===== src/rtl/fetch_pc_unit_if.sv =====
// Fetch request channel between the PC unit and the instruction memory controller.
// Latency: none, this is wiring only.
// Backpressure: the controller holds mem_req_ready low, and the requester then keeps its address.
interface fetch_pc_unit_if #(
  parameter int XLEN = 32
);
  logic            mem_req_valid;
  logic [XLEN-1:0] mem_req_addr;
  logic            mem_req_ready;

  modport master (
    output mem_req_valid,
    output mem_req_addr,
    input  mem_req_ready
  );

  modport slave (
    input  mem_req_valid,
    input  mem_req_addr,
    output mem_req_ready
  );
endinterface


===== src/rtl/fetch_pc_unit.sv =====
// Program counter with redirect, prediction, and nested interrupt entry/return; issues fetch requests.
// Latency: the selected next PC appears one cycle after the event, while flush and irq_ack are same-cycle combinational.
// Backpressure: with mem_req_ready low the PC holds, and only redirect, return or interrupt entry may move it.
module fetch_pc_unit #(
  parameter int              XLEN      = 32,
  parameter int              INC       = 4,
  parameter logic [XLEN-1:0] RESET_PC  = '0,
  parameter logic [XLEN-1:0] IRQ_VEC   = 'h0000_1000,
  parameter int              IRQ_DEPTH = 4,
  localparam int             DW        = $clog2(IRQ_DEPTH + 1)
) (
  input  logic            clk,
  input  logic            rst,
  input  logic            stall,
  input  logic            redirect_valid,
  input  logic [XLEN-1:0] redirect_pc,
  input  logic            predict_valid,
  input  logic [XLEN-1:0] predict_pc,
  input  logic            irq_req,
  input  logic            irq_ret,
  input  logic            irq_unmask,
  fetch_pc_unit_if.master mem,
  output logic [XLEN-1:0] pc,
  output logic [XLEN-1:0] pc_plus_inc,
  output logic            flush,
  output logic            irq_ack,
  output logic            irq_mask,
  output logic [DW-1:0]   irq_depth,
  output logic            irq_full,
  output logic            irq_err
);

  // Stack index width. A one-entry stack still needs a 1-bit index.
  localparam int            IW        = (IRQ_DEPTH > 1) ? $clog2(IRQ_DEPTH) : 1;
  localparam logic [DW-1:0] ONE       = DW'(1);
  localparam logic [DW-1:0] DEPTH_MAX = DW'(IRQ_DEPTH);

  logic [XLEN-1:0] stack [IRQ_DEPTH];
  logic [XLEN-1:0] pc_nxt;
  logic [IW-1:0]   push_idx;
  logic [IW-1:0]   pop_idx;
  logic            fire;
  logic            ret_take;
  logic            irq_take;

  // While rst is high, no event may fire, so every event term is gated with !rst.
  assign mem.mem_req_valid = !rst && !stall;
  assign mem.mem_req_addr  = pc;
  assign fire              = mem.mem_req_valid && mem.mem_req_ready;

  assign pc_plus_inc = pc + XLEN'(INC);
  assign irq_full    = (irq_depth == DEPTH_MAX);

  // A return only pops a real frame, and a redirect in the same cycle cancels it.
  assign ret_take = !rst && irq_ret && (irq_depth != '0) && !redirect_valid;
  // Interrupt entry waits out stalls, redirects and returns, and is held off while the stack is full.
  assign irq_take = !rst && irq_req && !irq_mask && !irq_full && !stall
                    && !redirect_valid && !ret_take;

  assign flush   = !rst && (redirect_valid || ret_take || irq_take);
  assign irq_ack = irq_take;

  // A push only happens when the stack is not full, and a pop only when it is not empty, so both indices stay in range.
  assign push_idx = IW'(irq_depth);
  assign pop_idx  = IW'(irq_depth - ONE);

  // Next-PC select, in priority order: redirect, return, interrupt entry, predicted fetch, sequential fetch, hold.
  always_comb begin
    pc_nxt = pc;
    if (redirect_valid)
      pc_nxt = redirect_pc;
    else if (ret_take)
      pc_nxt = stack[pop_idx];
    else if (irq_take)
      pc_nxt = IRQ_VEC;
    else if (fire && predict_valid)
      pc_nxt = predict_pc;
    else if (fire)
      pc_nxt = pc_plus_inc;
  end

  // PC, stack occupancy, mask and sticky error. Entry setting the mask beats a same-cycle unmask.
  always_ff @(posedge clk or posedge rst) begin
    if (rst) begin
      pc        <= RESET_PC;
      irq_depth <= '0;
      irq_mask  <= 1'b0;
      irq_err   <= 1'b0;
    end else begin
      pc <= pc_nxt;
      if (irq_take)
        irq_depth <= irq_depth + ONE;
      else if (ret_take)
        irq_depth <= irq_depth - ONE;
      if (irq_take)
        irq_mask <= 1'b1;
      else if (ret_take || irq_unmask)
        irq_mask <= 1'b0;
      if (irq_ret && (irq_depth == '0))
        irq_err <= 1'b1;
    end
  end

  // Return-address stack. The pushed address is the fetch being discarded, so it is re-fetched on return.
  always_ff @(posedge clk or posedge rst) begin
    if (rst) begin
      for (int i = 0; i < IRQ_DEPTH; i++)
        stack[i] <= '0;
    end else if (irq_take) begin
      stack[push_idx] <= pc;
    end
  end

endmodule


===== src/flat_wrapper.sv =====
// flat-port wrapper written by rule: the top's interface ports become plain ports
module fetch_pc_unit_flat 
#(
  parameter int              XLEN      = 32,
  parameter int              INC       = 4,
  parameter logic [XLEN-1:0] RESET_PC  = '0,
  parameter logic [XLEN-1:0] IRQ_VEC   = 'h0000_1000,
  parameter int              IRQ_DEPTH = 4,
  localparam int             DW        = $clog2(IRQ_DEPTH + 1)
)
  (clk, rst, stall, redirect_valid, redirect_pc, predict_valid, predict_pc, irq_req, irq_ret, irq_unmask, pc, pc_plus_inc, flush, irq_ack, irq_mask, irq_depth, irq_full, irq_err, mem_mem_req_valid, mem_mem_req_addr, mem_mem_req_ready);
  fetch_pc_unit_if #(.XLEN(XLEN)) mem_i ();
  input  logic clk;
  input  logic rst;
  input  logic stall;
  input  logic redirect_valid;
  input  logic [XLEN-1:0] redirect_pc;
  input  logic predict_valid;
  input  logic [XLEN-1:0] predict_pc;
  input  logic irq_req;
  input  logic irq_ret;
  input  logic irq_unmask;
  output logic [XLEN-1:0] pc;
  output logic [XLEN-1:0] pc_plus_inc;
  output logic flush;
  output logic irq_ack;
  output logic irq_mask;
  output logic [DW-1:0] irq_depth;
  output logic irq_full;
  output logic irq_err;
  output wire logic [$bits(mem_i.mem_req_valid)-1:0] mem_mem_req_valid;
  output wire logic [$bits(mem_i.mem_req_addr)-1:0] mem_mem_req_addr;
  input wire logic [$bits(mem_i.mem_req_ready)-1:0] mem_mem_req_ready;
  assign mem_mem_req_valid = mem_i.mem_req_valid;
  assign mem_mem_req_addr = mem_i.mem_req_addr;
  assign mem_i.mem_req_ready = mem_mem_req_ready;
  fetch_pc_unit #(.XLEN(XLEN), .INC(INC), .RESET_PC(RESET_PC), .IRQ_VEC(IRQ_VEC), .IRQ_DEPTH(IRQ_DEPTH)) u_core (.clk(clk), .rst(rst), .stall(stall), .redirect_valid(redirect_valid), .redirect_pc(redirect_pc), .predict_valid(predict_valid), .predict_pc(predict_pc), .irq_req(irq_req), .irq_ret(irq_ret), .irq_unmask(irq_unmask), .mem(mem_i), .pc(pc), .pc_plus_inc(pc_plus_inc), .flush(flush), .irq_ack(irq_ack), .irq_mask(irq_mask), .irq_depth(irq_depth), .irq_full(irq_full), .irq_err(irq_err));
endmodule

===== config.mk =====
export PLATFORM = ihp-sg13g2
export DESIGN_NAME = fetch_pc_unit_flat
export DESIGN_NICKNAME = d
export VERILOG_FILES = /design/src/rtl/fetch_pc_unit_if.sv /design/src/rtl/fetch_pc_unit.sv /design/src/flat_wrapper.sv
export SDC_FILE = /design/constraint.sdc
export NUM_CORES = 1
export LEC_CHECK = 0
export ABC_AREA = 1
export BUFFER_PORTS_ARGS = -buffer_cell sg13g2_buf_2
export CORE_MARGIN = 20
export CORE_UTILIZATION = 60
export DETAILED_ROUTE_END_ITERATION = 16
export GPL_ROUTABILITY_DRIVEN = 0
export PLACE_DENSITY_LB_ADDON = 0.25
export RECOVER_POWER = 25
export SYNTH_ARGS = -nofsm -noshare
export SYNTH_HDL_FRONTEND = slang
export SYNTH_SLANG_ARGS = --single-unit

===== constraint.sdc =====
create_clock -name clk -period 6.9 [get_ports clk]
set_input_delay 0.69 -clock clk [delete_from_list [all_inputs] [get_ports clk]]
set_output_delay 0.69 -clock clk [all_outputs]
set_load 0.005 [all_outputs]

==> results of run 1 <==
[per-layer routing]
| layer | share of wire | GRT usage | up-vias |
|---|---|---|---|
| Metal5 | 0.00020 | 0 | - |
| Metal4 | 0.058 | 0.005900 | 2 |
| Metal3 | 0.45 | 0.1898 | 313 |
| Metal1 | - | - | 3957 |
| Metal2 | 0.49 | 0.2958 | 3778 |
[registers in the layout, indices dropped and copies added (netlist names)]
name	count
u_core.stack	128
u_core.mem.mem_req_addr	32
u_core.irq_mask	1
u_core.irq_err	1
u_core.irq_depth	3
[metrics by stage]
step	setup WS (ps)	utilization	std cells	instance area, sq um
5_1_grt	2419	0.7452	1238	18290
4_1_cts	2805	0.7476	1238	18350
3_3_place_gp	3349	0.6852	1184	16820
2_1_floorplan	1945	-	991	15100
6_report	2823	0.7452	1238	18290
3_5_place_dp	3251	0.6852	1184	16820
[cell families (layout without fill, tap and decap cells)]
logic type | count (synthesis) | after routing | synth area share
XOR/XNOR | 20 | 20 | 0.01922
AO/OA/AOI/OAI | 331 | 331 | 0.2095
AND/OR/NAND/NOR | 316 | 316 | 0.1659
buffers and inverters | 159 | 406 | 0.07005
flip-flops | 165 | 165 | 0.5353
[where the power goes]
group | internal, mW | switching [mW]
sequential | 1.74 | 0.135
clock | 0.689 | 0.319
combinational | 0.258 | 0.411
[worst max path at each step]
stage                                                       from               to  slack, ps  cells after the start
after floorplan                                              rst            flush       1940                      9
after global placement    u_core.mem.mem_req_addr[2]$_DFFE_PP0P_  pc_plus_inc[31]       3350                     13
after detailed placement  u_core.mem.mem_req_addr[2]$_DFFE_PP0P_  pc_plus_inc[31]       3250                     13
after CTS                 u_core.mem.mem_req_addr[2]$_DFFE_PP0P_  pc_plus_inc[31]       2810                     13
after global routing      u_core.mem.mem_req_addr[2]$_DFFE_PP0P_  pc_plus_inc[31]       2420                     13
final                     u_core.mem.mem_req_addr[2]$_DFFE_PP0P_  pc_plus_inc[31]       2820                     13
[synth_stat cells (all sizes together) (2+ instances only)]
cell type / instances / area, sq um
a21o: 9 / 114.3
a21oi: 80 / 725.8
a22oi: 69 / 748.6
and2: 2 / 18.14
buf: 100 / 729.4
dfrbpq: 165 / 8083
inv: 59 / 328.4
nand2: 147 / 1078
nand2b: 28 / 254.0
nand3: 33 / 299.4
nand4: 5 / 54.43
nor2: 86 / 624.2
nor2b: 8 / 72.58
nor3: 5 / 81.65
o21ai: 172 / 1560
xnor2: 19 / 275.8
[critical path: stages (launching register included)]
cell      delay [ps]
dfrbpq_1         240
nand2_2          110
nor3_2           150
nand4_1          260
nor3_2           210
nand4_1          300
nor3_2           210
nand4_1          290
nor3_2           190
nand4_1          320
nor3_2           360
nand4_1          210
nand2_1           80
buf_2             90
[area by class of cell]
class / count / area [sq um]
clock buffers: 49 / 1504
fillers: 1122 / 6254
repair buffers: 293 / 2390
inverters: 59 / 328.4
flip-flops and latches: 165 / 8083
clock inverters: 5 / 27.22
multi-input cells: 667 / 5962
==> impl_metrics.env, run 1 <==
export IMPL_run_status="finished, violations left"
export IMPL_failed_checks="fanout limit"
export IMPL_global_route_wire_length_before_repair_mm=54.95
export IMPL_max_vdd_ir_drop_mv=2.960
export IMPL_finalHoldWorstSlack_ps=284.1
export IMPL_metal3RoutedLength_mm=16.08
export IMPL_post_synth_num_cell_types=24
export IMPL_detailed_place_hpwl_mm=27.03
export IMPL_cts_path_max_buffers=3
export IMPL_cts_resized=0
export IMPL_power_mw=3.557
export IMPL_grt_overflow_total=0
export IMPL_drive_gt1_frac=0.1648
export IMPL_final_nets=1308
export IMPL_grt_setup_unrepaired="false"
export IMPL_power_density_nw_per_um2=194.4
export IMPL_clk_transition_reported_paths_ps=20
export IMPL_floorplan_rows=41
export IMPL_critical_path_endpoint_type="primary output"
export IMPL_most_frequent_cells_in_the_layout="o21ai_1 (172), dfrbpq_1 (165), buf_1 (148), buf_2 (145), nand2_1 (144)"
export IMPL_worstHoldEndpoint="u_core.irq_err$_DFFE_PP0P_"
export IMPL_max_freq_mhz=245.3
export IMPL_layout_area_overhead_vs_synth_pct=21.13
export IMPL_core_area_sq_um=24550
export IMPL_synthesis_instances=991
export IMPL_route_final_wire_length_mm=35.61
export IMPL_cts_hold_buffers=0
export IMPL_fanout_violations=1
export IMPL_antenna_found_initial=0
export IMPL_setup_viol=0
export IMPL_critical_path_peak_fanout=7
export IMPL_ant_nets=0
export IMPL_routed_metal2_length_mm=17.46
export IMPL_worst_hold_path_num_cells=1
export IMPL_min_period_ps=4077
export IMPL_drtIter0Drc=484
export IMPL_mostFrequentLayoutCell="o21ai_1"
export IMPL_fin_worst_skew_ps=9.465
export IMPL_number_of_detailed_route_iterations_in_the_first_pass=4
export IMPL_holdCritPathClass="reg2reg"
export IMPL_r2r_setup_slack_ps=3610
export IMPL_remaining_drc_errors=0
export IMPL_timing_setup_critical_path_class="reg2out"
export IMPL_num_io_pins=178
export IMPL_rr_startpoint="u_core.mem.mem_req_addr[2]$_DFFE_PP0P_"
export IMPL_chipHeight_um=198.7
export IMPL_p_leak_nw=515.0
export IMPL_htreeDepth=5
export IMPL_gr_usage_all_layers=0.1197
export IMPL_cts_buffers=49
export IMPL_crit_reg2reg_capture="u_core.mem.mem_req_addr[28]$_DFFE_PP0P_"
export IMPL_cts_setup_buffers=0
export IMPL_port_buffers=177
export IMPL_syn_cell_area_sq_um=15100
export IMPL_die_area_sq_um=39460
export IMPL_syn_num_nets=1064
export IMPL_grt_pass1_vias=7901
export IMPL_routed_via_density=6.502
export IMPL_floorplan_initialDensity=0.6152
export IMPL_tritoncts_num_sinks=165
export IMPL_cts_tree="done"
export IMPL_arrival_ps=3390
export IMPL_antenna_cells_inserted=0
export IMPL_rr_worst_depth=15
export IMPL_setup_tns_ps=0
export IMPL_start_kind="register"
export IMPL_tightestPinTransition_ps=395.0
export IMPL_maxCapViolations=0
export IMPL_maxSlewHeadroom=0.8425
export IMPL_report_final_hold_viol_count=0
export IMPL_grt_start_max_net_pins=17
export IMPL_synth_ff_latch_count=165
export IMPL_ctsRootBufferMaster="buf_8"
export IMPL_post_route_period_util=0.5909
export IMPL_route_vias_total=8050
export IMPL_insertion_delay_of_the_later_clocked_pin_in_the_worst_skew_pair_ps=380
export IMPL_hold_start="u_core.irq_err$_DFFE_PP0P_"
export IMPL_die_x_um=198.7
export IMPL_ys_dominant_reg_cell="dfrbpq_1"
export IMPL_avg_cell_area_syn_sq_um=15.24
export IMPL_wl_per_cell_um=28.76
export IMPL_synth_warning_count=1
export IMPL_taps=0
export IMPL_count_of_final_max_slew_check_failures=0
export IMPL_critical_path_required_ps=6210
export IMPL_dr_wl_metal4_mm=2.066
export IMPL_synth_yosys_seq_area_share=0.5353
No activity file was read; power rests on OpenSTA's default activity.
==> run 2: changes to the inputs <==
CORE_UTILIZATION = 50   (was 60)
clock period = 3.5 ns   (was 6.9 ns; I/O delays follow)
==> run 2 against run 1 <==
  * Utilization is 12 points lower
  * Wire length increased by 2.0%
  * Die area increased by 16%
  * Combinational power increased by 97%
  * Critical path type unchanged
  * Total power up 97%
  * Clock power up 96%
  * Critical path depth is 6 higher
  * Largest power group unchanged
  * Via count fell by 2.5%
  * Non-clock buffer count increased by 10
  * Worst setup slack worse by 2600 ps
  * Cell count up 0.81%
  * The flow still finishes with violations (fanout limit)
  * Global-route usage shrank 1.6 points
  * Largest cell class unchanged
==> impl_metrics.env, run 2 (synthesis gave the netlist of run 1 again) <==
export IMPL_max_flop_register="u_core.stack"
export IMPL_holdCritPathClass="in2reg"
export IMPL_design_area_sq_um=18420
export IMPL_fanout_violations=1
export IMPL_cts_tree="done"
export IMPL_critical_path_endpoint_type="primary output"
export IMPL_fin_worst_skew_ps=6.846
export IMPL_critical_path_required_ps=3150
export IMPL_port_buffers=177
export IMPL_ant_nets=0
export IMPL_failed_checks="fanout limit"
export IMPL_max_freq_mhz=308.9
export IMPL_cts_path_max_buffers=3
export IMPL_sw_frac_of_total=0.2416
export IMPL_switchingPower_mw=1.693
export IMPL_critical_path_peak_fanout=7
export IMPL_p_leak_nw=802.9
export IMPL_rr_worst_depth=20
export IMPL_detailed_place_hpwl_mm=27.99
export IMPL_mostFrequentLayoutCell="o21ai_1"
export IMPL_insertion_delay_of_the_later_clocked_pin_in_the_worst_skew_pair_ps=370
export IMPL_place_area_sq_um=16840
export IMPL_chipHeight_um=213.8
export IMPL_crit_reg2reg_capture="u_core.mem.mem_req_addr[28]$_DFFE_PP0P_"
export IMPL_p_seq_frac=0.528
export IMPL_htreeDepth=5
export IMPL_detailedPlace_worstSlack_ps=203.9
export IMPL_route_vias_total=7849
export IMPL_postLayoutSetupSlackWorst_ps=262.4
export IMPL_hold_start="predict_pc[0]"
export IMPL_cts_buffers=49
export IMPL_min_period_ps=3238
export IMPL_clk_transition_reported_paths_ps=20
export IMPL_ctsRootBufferMaster="buf_8"
export IMPL_layout_area_overhead_vs_synth_pct=21.95
export IMPL_arrival_ps=2890
export IMPL_final_cell_count_no_fill=1248
export IMPL_pwr_share_clk=0.283
export IMPL_combinational_power_share=0.189
export IMPL_die_area_sq_um=45710
export IMPL_route_final_wire_length_mm=36.33
export IMPL_power_mw=7.009
export IMPL_global_route_wire_length_before_repair_mm=55.08
export IMPL_power_internal_mw=5.315
export IMPL_worst_hold_path_num_cells=3
export IMPL_gr_usage_all_layers=0.1041
export IMPL_number_of_detailed_route_iterations_in_the_first_pass=4
export IMPL_drive_gt1_frac=0.1795
export IMPL_num_io_pins=178
export IMPL_maxSlewHeadroom=0.8266
export IMPL_drtIter0Drc=385
export IMPL_floorplan_initialDensity=0.5124
export IMPL_largest_register_ffs=128
export IMPL_placed_cells_incl_taps=1186
export IMPL_antenna_found_initial=0
export IMPL_cts_hold_buffers=0
export IMPL_core_area_sq_um=29470
export IMPL_die_x_um=213.8
export IMPL_finalHoldWorstSlack_ps=180.9
export IMPL_grt_start_max_net_pins=17
export IMPL_final_nets=1318
export IMPL_taps=0
export IMPL_floorplan_rows=45
export IMPL_worstHoldEndpoint="u_core.mem.mem_req_addr[0]$_DFFE_PP0P_"
export IMPL_grt_pass1_vias=8028
export IMPL_run_status="finished, violations left"
export IMPL_remaining_drc_errors=0
export IMPL_power_density_nw_per_um2=380.5
export IMPL_grt_overflow_total=0
export IMPL_count_of_final_max_slew_check_failures=0
export IMPL_routed_via_density=6.289
export IMPL_tritoncts_num_sinks=165
export IMPL_post_route_period_util=0.9250
export IMPL_start_kind="register"
export IMPL_wl_per_cell_um=29.11
export IMPL_rr_startpoint="u_core.mem.mem_req_addr[2]$_DFFE_PP0P_"
export IMPL_timing_setup_critical_path_class="reg2out"
export IMPL_max_vdd_ir_drop_mv=4.324
export IMPL_setup_viol=0
export IMPL_report_final_hold_viol_count=0
export IMPL_most_frequent_cells_in_the_layout="o21ai_1 (172), dfrbpq_1 (165), buf_2 (164), nand2_1 (144), buf_1 (138)"
export IMPL_tightestPinTransition_ps=434.8
export IMPL_maxCapViolations=0
export IMPL_antenna_cells_inserted=0
export IMPL_r2r_setup_slack_ps=720
## run 2: cell count changes in the layout (fill, tap and decap cells not counted), sizes merged
cell,previous run,this run
buf,342,352
## run 2: worst max-delay path by stage
stage | slack [ps] | endpoint | from
6_report | 260 | pc_plus_inc[31] | u_core.mem.mem_req_addr[2]$_DFFE_PP0P_
5_1_grt | -10 | pc_plus_inc[31] | u_core.mem.mem_req_addr[2]$_DFFE_PP0P_
4_1_cts | 100 | pc_plus_inc[31] | u_core.mem.mem_req_addr[2]$_DFFE_PP0P_
3_5_place_dp | 200 | pc_plus_inc[31] | u_core.mem.mem_req_addr[2]$_DFFE_PP0P_
3_3_place_gp | 350 | pc_plus_inc[31] | u_core.mem.mem_req_addr[2]$_DFFE_PP0P_
2_1_floorplan | 380 | u_core.mem.mem_req_addr[14]$_DFFE_PP0P_ | rst
## run 2: power by group through the flow
stage | clock [mW] | combinational [mW] | sequential, mW
floorplan | 0 | 0.822 | 3.65
global placement | 0 | 1.29 | 3.71
detailed placement | 0 | 1.32 | 3.72
CTS | 1.99 | 1.33 | 3.70
global route | 2.08 | 1.48 | 3.75
finish | 1.98 | 1.32 | 3.70
## run 2: layout make-up
class                           count  area [sq um]
Clock buffer                       49          1504
Clock inverter                      5         27.22
Fill cell                        1561         11060
Inverter                           59         328.4
Multi-Input combinational cell    667          5962
Sequential cell                   165          8083
Timing Repair Buffer              303          2513
## run 2: repair_timing
action                                  4_1_cts  5_1_grt
pin swaps                                     2        3
resized for setup                             0        0
setup buffers                                 3        5
endpoints found under the setup margin        5        9
## run 2: critical path: stages (launching register included)
cell and delay (ps):
dfrbpq_1 240, nand2_2 110, nor3_2 180, nand4_1 150, buf_2 120, nor3_2 160
nand4_1 140, buf_2 120, nor3_2 150, nand4_1 140, buf_2 120, nor3_2 130
nand4_1 140, buf_2 110, nor3_2 110, buf_8 120, nand3_1 70, nand2_1 60
nand2_1 50, buf_2 80
## run 2: routing by layer
layer,vias up,routed length (um),part of all wire,global-route usage
Metal1,3985,-,-,-
Metal2,3656,17940,0.49,0.2454
Metal3,202,17080,0.47,0.1764
Metal4,6,1253,0.034,0.001855
Metal5,-,53,0.0015,0
## run 2: per-stage QoR
step                utilization  setup TNS, ps
floorplan                     -              0
finish                   0.6249              0
global route             0.6249         -13.31
detailed placement       0.5713              0
global placement         0.5713              0
CTS                      0.6246              0
==> run 3: changes to the inputs <==
--- a/config.mk
+++ b/config.mk
@@ -6,8 +6,7 @@
 export NUM_CORES = 1
 export LEC_CHECK = 0
-export ABC_AREA = 1
 export BUFFER_PORTS_ARGS = -buffer_cell sg13g2_buf_2
 export CORE_MARGIN = 20
-export CORE_UTILIZATION = 50
+export CORE_UTILIZATION = 51
 export DETAILED_ROUTE_END_ITERATION = 16
 export GPL_ROUTABILITY_DRIVEN = 0
==> constraint.sdc (replaced) <==
create_clock -name clk -period 3.5 [get_ports clk]
set_input_delay 0 -clock clk [delete_from_list [all_inputs] [get_ports clk]]
set_output_delay 0 -clock clk [all_outputs]
set_load 0.005 [all_outputs]
==> run 3 against run 2 <==
  * Critical endpoint is now u_core.mem.mem_req_addr[30]$_DFFE_PP0P_
  * Clock power is essentially flat
  * Synthesized area rose by 6.9%
  * Die area increased by 3.9%
  * The run still ends with fanout limit unresolved
  * Maximum frequency increased by 32%
  * Synthesized cell count down 20%
  * Wire length rose by 8.0%
  * First-iteration DRC count is 8.8% higher
  * Via count is 7.4% lower
==> impl_metrics.env, run 3 <==
export IMPL_setup_tns_ps=0
export IMPL_power_mw=7.580
export IMPL_number_of_detailed_route_iterations_in_the_first_pass=4
export IMPL_maxCapViolations=0
export IMPL_route_vias_total=7270
export IMPL_failed_checks="fanout limit"
export IMPL_grt_overflow_total=0
export IMPL_max_flop_register="u_core.stack"
export IMPL_largest_register_ffs=128
export IMPL_start_kind="register"
export IMPL_syn_cell_area_sq_um=16150
export IMPL_global_route_wire_length_before_repair_mm=58.15
export IMPL_grt_pass1_vias=7732
export IMPL_ctsRootBufferMaster="buf_8"
export IMPL_routed_via_density=6.775
export IMPL_drive_gt1_frac=0.1892
export IMPL_yosys_top_cells_area="dfrbpq_1 (50%), mux2_1 (14%), mux4_1 (7.6%)"
export IMPL_chipHeight_um=217.9
export IMPL_core_area_sq_um=30880
export IMPL_num_io_pins=178
export IMPL_num_fill_cells=1419
export IMPL_placed_cells_incl_taps=959
export IMPL_layout_area_overhead_vs_synth_pct=23.29
export IMPL_cts_tree="done"
export IMPL_combinational_power_share=0.235
export IMPL_antenna_cells_inserted=0
export IMPL_die_x_um=217.9
export IMPL_p_leak_nw=854.0
export IMPL_die_area_sq_um=47490
export IMPL_synth_area_leader_cell="dfrbpq_1"
export IMPL_post_synth_top_count_cell="dfrbpq_1"
export IMPL_holdCritPathClass="in2reg"
export IMPL_antenna_found_initial=0
export IMPL_ys_dominant_reg_cell="dfrbpq_1"
export IMPL_critical_path_required_ps=3750
export IMPL_grt_setup_unrepaired="false"
export IMPL_max_vdd_ir_drop_mv=10.95
export IMPL_port_buffers=177
export IMPL_cts_buffers=49
export IMPL_gr_usage_all_layers=0.1078
export IMPL_synthesis_instances=791
export IMPL_min_period_ps=2455
export IMPL_count_of_final_max_slew_check_failures=0
export IMPL_cts_path_max_buffers=3
export IMPL_r2r_setup_slack_ps=1040
export IMPL_final_util=0.6447
export IMPL_p_seq_frac=0.502
export IMPL_taps=0
export IMPL_setup_viol=0
export IMPL_final_cell_count_no_fill=1073
export IMPL_maxSlewHeadroom=0.7277
export IMPL_multi_input_area_sq_um=6815
export IMPL_detailed_place_hpwl_mm=28.93
export IMPL_wl_per_cell_um=36.56
export IMPL_final_nets=1143
export IMPL_tritoncts_num_sinks=165
export IMPL_clk_transition_reported_paths_ps=30
export IMPL_most_frequent_cells_in_the_layout="dfrbpq_1 (165), buf_2 (151), buf_1 (142), mux2_1 (124), o21ai_1 (63)"
export IMPL_critical_path_peak_fanout=8
export IMPL_critical_path_endpoint_type="register"
export IMPL_synth_yosys_seq_area_share=0.5006
export IMPL_drtIter0Drc=419
export IMPL_power_density_nw_per_um2=380.8
export IMPL_synth_ff_latch_count=165
export IMPL_insertion_delay_of_the_later_clocked_pin_in_the_worst_skew_pair_ps=370
export IMPL_timing_setup_critical_path_class="reg2reg"
export IMPL_post_synth_num_cell_types=33
export IMPL_power_internal_mw=5.954
export IMPL_report_final_hold_viol_count=0
export IMPL_synth_top_cells_by_count="dfrbpq_1 (165), mux2_1 (124), buf_1 (77)"
export IMPL_ant_nets=0
export IMPL_switchingPower_mw=1.626
export IMPL_avg_cell_area_syn_sq_um=20.41
export IMPL_max_freq_mhz=407.3
export IMPL_run_status="finished, violations left"
export IMPL_fanout_violations=1
export IMPL_grt_start_max_net_pins=17
export IMPL_finalHoldWorstSlack_ps=25.21
export IMPL_fin_worst_skew_ps=8.240
export IMPL_floorplan_rows=46
export IMPL_mostFrequentLayoutCell="dfrbpq_1"
export IMPL_sw_frac_of_total=0.2145
export IMPL_post_route_period_util=0.7015
export IMPL_pwr_share_clk=0.263
export IMPL_htreeDepth=5
export IMPL_route_final_wire_length_mm=39.23
export IMPL_tightestPinTransition_ps=682.8
export IMPL_remaining_drc_errors=0
export IMPL_syn_num_nets=864
export IMPL_synth_largest_type_area_fraction=0.5006
export IMPL_floorplan_initialDensity=0.5229
export IMPL_synth_warning_count=1
export IMPL_arrival_ps=2710
export IMPL_sequential_cell_area_sq_um=8083
export IMPL_cts_resized=0
run 3: power groups by stage:
| stage | Sequential [mW] | Clock (mW) | Combinational, mW |
|---|---|---|---|
| after CTS | 3.80 | 1.99 | 1.78 |
| after detailed placement | 3.82 | 0 | 1.69 |
| after global routing | 3.86 | 2.08 | 1.90 |
| final | 3.81 | 2.00 | 1.78 |
| after floorplan | 3.74 | 0 | 1.31 |
| after global placement | 3.81 | 0 | 1.68 |
run 3: cell type report:
| cell class | count | share of cell area |
|---|---|---|
| Sequential cell | 165 | 0.4060 |
| Multi-Input combinational cell | 483 | 0.3423 |
| Timing Repair Buffer | 353 | 0.1698 |
| Clock buffer | 49 | 0.07556 |
| Inverter | 18 | 0.004922 |
| Clock inverter | 5 | 0.001367 |
run 3: cell families (layout without fill, tap and decap cells):
kind of cell | after synthesis | in the layout | share of synthesized area
AND/OR/NAND/NOR | 168 | 168 | 0.09451
flip-flops | 165 | 165 | 0.5006
AO/OA/AOI/OAI | 131 | 131 | 0.08754
multiplexers | 156 | 156 | 0.2149
buffers and inverters | 143 | 425 | 0.07731
XOR/XNOR | 28 | 28 | 0.02517
run 3: metrics by stage:
stage	worst slack, ps	instance area, sq um
CTS	1119	19950
detailed placement	1447	17440
finish	1045	19910
global placement	1558	17440
floorplan	485.7	16150
global route	887.3	19910
run 3: worst paths after layout:
| check | startpoint | to | cells past startpoint |
|---|---|---|---|
| setup / recovery | u_core.irq_depth[0]$_DFFE_PP0P_ | u_core.mem.mem_req_addr[30]$_DFFE_PP0P_ | 9 |
| hold / removal | predict_pc[17] | u_core.mem.mem_req_addr[17]$_DFFE_PP0P_ | 5 |
| setup reg to reg | u_core.irq_depth[0]$_DFFE_PP0P_ | u_core.mem.mem_req_addr[30]$_DFFE_PP0P_ | 9 |
| hold reg to reg | u_core.stack[96]$_DFFE_PP0P_ | u_core.stack[96]$_DFFE_PP0P_ | 2 |
| max in group asynchronous | rst | u_core.stack[24]$_DFFE_PP0P_ | 7 |
| min in group asynchronous | rst | u_core.mem.mem_req_addr[13]$_DFFE_PP0P_ | 3 |
run 3: per-layer routing:
layer	up-vias	global-route usage	wire length, um
Metal3	181	0.1803	18330
Metal4	4	0.003793	1210
Metal5	-	0	46
Metal1	3521	-	-
Metal2	3564	0.2553	19650
run 3: timing repair:
action                    in CTS  in global routing
hold buffers                  60                  0
setup buffers                  0                  0
hold endpoints to repair      35                  0
run 3: critical path, stage by stage (launching register included):
cell,delay (ps)
dfrbpq_1,220
nor2_1,100
nand2_1,80
buf_1,170
a221oi_1,470
buf_1,280
a221oi_1,120
dlygate4sd3_1,420
nand2b_1,90
dlygate4sd3_1,380
